File: src/rtl/fir_out_serializer.sv
// Buffers signed FIR samples in a small FIFO and streams each one to the host
// as two bytes, high byte first, over a valid/ack handshake.
module fir_out_serializer #(
    parameter int DATA_W = 16,
    parameter int DEPTH  = 4
) (
    input  logic              clk,
    input  logic              rst_n,
    input  logic              ena,
    input  logic [DATA_W-1:0] in_data,
    input  logic              in_valid,
    output logic              in_ready,
    output logic [7:0]        out_byte,
    output logic              out_valid,
    input  logic              out_ack,
    output logic              out_hi,
    input  logic              ovf_clr,
    output logic              overflow,
    output logic [3:0]        level
);

    localparam int PTR_W = $clog2(DEPTH);

    typedef enum logic [1:0] {
        IDLE    = 2'd0,
        SEND_HI = 2'd1,
        SEND_LO = 2'd2
    } state_t;

    state_t            state, state_next;
    logic [1:0]        rst_sync;
    logic              rst_int_n;
    logic [15:0]       mem [DEPTH];
    logic [PTR_W-1:0]  wr_ptr, rd_ptr;
    logic [15:0]       hold, hold_next;
    logic [15:0]       in_ext;
    logic [15:0]       head;
    logic              wr_en, drop, pop, empty;
    logic              valid_next, hi_next;
    logic [7:0]        byte_next;

    // Reset asserts asynchronously but is released only on a clock edge.
    always_ff @(posedge clk or negedge rst_n) begin
        if (!rst_n) rst_sync <= 2'b00;
        else        rst_sync <= {rst_sync[0], 1'b1};
    end
    assign rst_int_n = rst_sync[1];

    assign in_ext   = 16'($signed(in_data));
    assign in_ready = (level != 4'(DEPTH));
    assign empty    = (level == 4'd0);
    assign wr_en    = ena && in_valid && in_ready;
    assign drop     = ena && in_valid && !in_ready;
    assign head     = mem[rd_ptr];

    always_ff @(posedge clk) begin
        if (wr_en) mem[wr_ptr] <= in_ext;
    end

    always_comb begin
        state_next = state;
        pop        = 1'b0;
        hold_next  = hold;
        valid_next = out_valid;
        byte_next  = out_byte;
        hi_next    = out_hi;
        if (ena) begin
            case (state)
                IDLE: begin
                    if (!empty) begin
                        state_next = SEND_HI;
                        pop        = 1'b1;
                        hold_next  = head;
                        byte_next  = head[15:8];
                        hi_next    = 1'b1;
                        valid_next = 1'b1;
                    end
                end
                SEND_HI: begin
                    if (out_ack) begin
                        state_next = SEND_LO;
                        byte_next  = hold[7:0];
                        hi_next    = 1'b0;
                    end
                end
                SEND_LO: begin
                    if (out_ack) begin
                        if (!empty) begin
                            state_next = SEND_HI;
                            pop        = 1'b1;
                            hold_next  = head;
                            byte_next  = head[15:8];
                            hi_next    = 1'b1;
                        end else begin
                            state_next = IDLE;
                            valid_next = 1'b0;
                        end
                    end
                end
                default: begin
                    state_next = IDLE;
                    valid_next = 1'b0;
                end
            endcase
        end
    end

    always_ff @(posedge clk or negedge rst_int_n) begin
        if (!rst_int_n) begin
            state     <= IDLE;
            wr_ptr    <= '0;
            rd_ptr    <= '0;
            level     <= 4'd0;
            hold      <= 16'h0000;
            out_valid <= 1'b0;
            out_hi    <= 1'b0;
            out_byte  <= 8'h00;
            overflow  <= 1'b0;
        end else begin
            state     <= state_next;
            hold      <= hold_next;
            out_valid <= valid_next;
            out_hi    <= hi_next;
            out_byte  <= byte_next;
            if (wr_en) wr_ptr <= wr_ptr + 1'b1;
            if (pop)   rd_ptr <= rd_ptr + 1'b1;
            level <= level + {3'b000, wr_en} - {3'b000, pop};
            // A drop in the same cycle as a clear keeps the flag set.
            if (drop)         overflow <= 1'b1;
            else if (ovf_clr) overflow <= 1'b0;
        end
    end

endmodule
File: config.mk
export PLATFORM = asap7
export DESIGN_NAME = fir_out_serializer
export DESIGN_NICKNAME = d
export VERILOG_FILES = /design/src/rtl/fir_out_serializer.sv
export SDC_FILE = /design/constraint.sdc
export NUM_CORES = 1
export LEC_CHECK = 0
export BUFFER_PORTS_ARGS = -buffer_cell BUFx4_ASAP7_75t_R
export CAP_MARGIN = 40
export CORE_MARGIN = 1
export CORE_UTILIZATION = 30
export CORNER = BC
export CTS_BUF_LIST = BUFx4_ASAP7_75t_R
export CTS_CLUSTER_SIZE = 10
export DETAILED_ROUTE_END_ITERATION = 16
export GPL_TIMING_DRIVEN = 1
export HOLD_SLACK_MARGIN = 10.0
export SYNTH_ARGS = -nofsm -noshare
export SYNTH_HDL_FRONTEND = slang
export SYNTH_SLANG_ARGS = --single-unit
File: constraint.sdc
# times in ps, capacitances in fF
create_clock -name clk -period 600 [get_ports clk]
set_clock_uncertainty 20 [all_clocks]
set_input_delay 120 -clock clk [delete_from_list [all_inputs] [get_ports clk]]
set_output_delay 120 -clock clk [all_outputs]
set_load 2 [all_outputs]
==> flow_metrics.py <==
metrics = {
    "cts": {
        "clkSlewWorstSetupHoldPaths_ps": 19,
        "hold_buffers": 0,
        "clock-sinks": 95,
        "cts_buffer_depth": 2,
        "clk_latency_ps": 48,
        "cts_resized": 0,
        "clockRootBuffer": "BUFx4",
        "cts.htree.levels": 3,
        "cts_tree": "built",
        "cts-buffers-inserted": 9,
        "postCtsSetupBuffers": 0,
    },
    "layout": {
        "drive_gt1_share_pct": 27.8,
        "final_nets": 547,
        "diodes": 0,
        "areaGrowthSynthToFinish_pct": 11.5,
        "instances_no_fill": 636,
    },
    "power": {
        "pwr-share-seq_pct": 45.6,
        "leakage_nw": 39.3,
        "clkPwrFrac_pct": 10.2,
        "comb_power_share_pct": 44.2,
        "power_density_mw_per_mm2": 16700,
        "power.switching_mw": 0.410,
        "irDropWorstVdd_mv": 2.92,
        "switching_share_pct": 34.1,
        "internal_power_mw": 0.792,
    },
    "worst_hold_path": {
        "hold_path.class": "reg2reg",
        "min_from": "rst_sync[0]",
        "hold_path_end": "rst_sync[1]",
        "min_delay_path_depth": 1,
    },
    "sta": {
        "worst_slack_ps": 288,
        "hold_viol": 0,
        "max_slew_margin_pct": 58.5,
        "setup_violations": 0,
        "finalSetupTns_ps": 0,
        "worstMarginPinSlew_ps": 133,
        "rsz0062_at_grt": "false",
        "slew_viol_final": 0,
        "fmaxAchievable_mhz": 3210,
        "post-route-min-period_ps": 312,
        "fin_crit_sh_pct": 52.0,
    },
    "synth": {
        "synth_fa_ha_area_share_pct": 0.316,
        "synthTopCellsByArea": "DFFHQNx1 (29%), DFFASRHQNx1 (18%), NOR2x1 (8.9%)",
        "syn_area_per_cell_um2": 0.138,
        "synth_flop_cell": "DFFHQNx1",
        "async_reset_ff_share_pct": 32.6,
        "yosysTopAreaCell": "DFFHQNx1",
        "synth-simple-area-share_pct": 18.5,
        "synth_area_um2": 64.7,
        "synthCells": 470,
        "ys_ff_latch": 95,
        "synthXorXnorAreaFrac_pct": 1.98,
        "synth_comb_area_leader": "compound AO/OA/AOI/OAI gates",
        "seq_area_frac_synth_pct": 47.0,
        "synth.most_common_cell": "NOR2x1",
        "yosysTopAreaCellShare_pct": 28.9,
        "yosys.cell_types.count": 32,
        "synth_compound_area_share_pct": 23.4,
        "synth_commonest_cells": "NOR2x1 (66), DFFHQNx1 (64), INVx1 (56), AO21x1 (46), NAND2x1 (34)",
        "yosys_warnings": 1,
    },
    "flow_run": {
        "max_cap_violations": 0,
    },
    "worst_setup_path": {
        "path_delay_family": "flip-flops",
        "required_ps": 460,
        "cp-end-kind": "output pin",
        "reg2reg_depth": 7,
        "r2r-start": "level[0]",
        "crit_chain": "AND3x4 -> NAND2x1 -> BUFx4",
        "reg2reg_to": "level[2]",
        "cp-start-kind": "register",
        "cpPeakStageDelay_ps": 59,
        "crit_fanout": 6,
        "crit_buf_inv": 1,
        "path_class": "reg2out",
        "r2r_slack_ps": 306,
        "crit_arrival_ps": 172,
        "critical_path.slowest_cell": "DFFASRHQNx1",
    },
    "die": {
        "pin_count": 38,
        "die_width_um": 16.7,
        "start_util_pct": 30.3,
        "coreArea_um2": 213,
        "die_h_um": 16.7,
        "rows": 54,
        "die-area_um2": 278,
    },
    "routing": {
        "via_per_inst": 6.13,
        "firstDrtPassIters": 2,
        "wl_m3_um": 491,
        "drc": 0,
        "drtIter0Drc": 67,
        "wirelength_um": 1100,
        "via_count": 3899,
        "antenna_left": 0,
        "wl_m2_um": 502,
        "wl_m4_um": 77,
        "top_layer_used": "M5",
        "wl_per_cell_um": 1.73,
    },
    "global_routing": {
        "grt_pass1_wl_um": 1800,
        "grt_pass1_vias": 3596,
        "grt_overflow_total": 0,
        "grt_max_degree": 47,
        "grt_usage_pct": 5.01,
    },
    "placement": {
        "io_buffers": 37,
        "dp.cells": 621,
        "dpl_worst_slack_ps": 246,
        "dp_hpwl_um": 771,
        "gp_congestion": 0.521,
    },
    "run_status": {
        "outcome": "finished clean",
    },
}
-- metrics by stage --
step / utilization [%] / cell area (µm²) / power (mW) / hold WS, ps
global placement: 32.8 / 70.0 / 1.08 / 11.7
global route: 33.8 / 72.1 / 1.25 / 12.4
CTS: 33.8 / 72.1 / 1.21 / 12.1
detailed placement: 33.2 / 70.8 / 1.09 / 11.9
finish: 33.8 / 72.1 / 1.20 / 12.1
floorplan: - / 66.0 / 1.02 / 10.8
-- layout by cell type (no fill, tap or decap), types with 2 or more instances in the layout --
cell type    instances
NOR2x1              66
DFFHQNx1            64
INVx1               58
BUFx4               48
AO21x1              46
NAND2x1             34
OA211x2             33
TIEHIx1             32
DFFASRHQNx1         31
AO21x2              30
AOI21x1             26
AND2x2              11
OR3x1               11
XNOR2x2              8
OA21x2               4
INVx2                3
OAI21x1              3
AND3x2               3
BUFx12f              3
OR4x1                2
AND3x1               2
-- flip-flops by register name (all words and copies together) (netlist names) --
register and flops:
hold 8, level 4, mem 64, out_byte 8, out_hi 1, out_valid 1, overflow 1, rd_ptr 2
rst_sync 2, state 2, wr_ptr 2
-- worst reg2reg max path, stage by stage, from the launching register on --
cell and delay [ps]:
DFFASRHQNx1 59, AND4x1 38, OR3x1 51, XNOR2x2 43
NAND2x1 12, FAx1 17, XNOR2x2 25, XNOR2x2 20
-- metal layers --
| layer | track usage, % | vias up |
|---|---|---|
| M1 | - | 1605 |
| M2 | 12.5 | 2120 |
| M3 | 8.80 | 148 |
| M4 | 1.75 | 26 |
| M5 | 1.75 | 0 |
| M6 | 0 | 0 |
| M7 | 0 | - |
-- layout make-up --
type / instances / area (µm²)
clock buffers: 11 / 1.12
clock inverters: 4 / 0.219
fillers: 976 / 141
inverters: 58 / 2.57
multi-input cells: 287 / 28.6
flip-flops and latches: 95 / 30.4
well taps: 108 / 3.15
tie cells: 32 / 1.40
repair buffers: 41 / 4.65
-- power by group through the flow --
stage	Combinational [mW]	Sequential (mW)	Clock (mW)
6_report	0.531	0.549	0.122
4_1_cts	0.534	0.550	0.125
5_1_grt	0.560	0.557	0.132
3_3_place_gp	0.515	0.566	0
3_5_place_dp	0.532	0.559	0
2_1_floorplan	0.477	0.543	0
-- worst max path at each step --
| stage | startpoint | to | slack, ps | cells past startpoint |
|---|---|---|---|---|
| 3_5_place_dp | ena | level[2] | 246 | 8 |
| 4_1_cts | level[1] | in_ready | 286 | 3 |
| 5_1_grt | level[1] | in_ready | 281 | 3 |
| 3_3_place_gp | ena | mem[3][11] | 245 | 6 |
| 2_1_floorplan | ena | level[2] | 296 | 8 |
| 6_report | level[1] | in_ready | 288 | 3 |
-- cell families (layout without fill, tap and decap cells) --
group / after synthesis / count (layout)
flops: 95 / 95
buf+inv: 87 / 114
xor+xnor: 8 / 8
compound gates: 145 / 145
simple gates: 133 / 133
other cells: 1 / 32
fa+ha+maj: 1 / 1
Power figures use the tool's default switching activity.
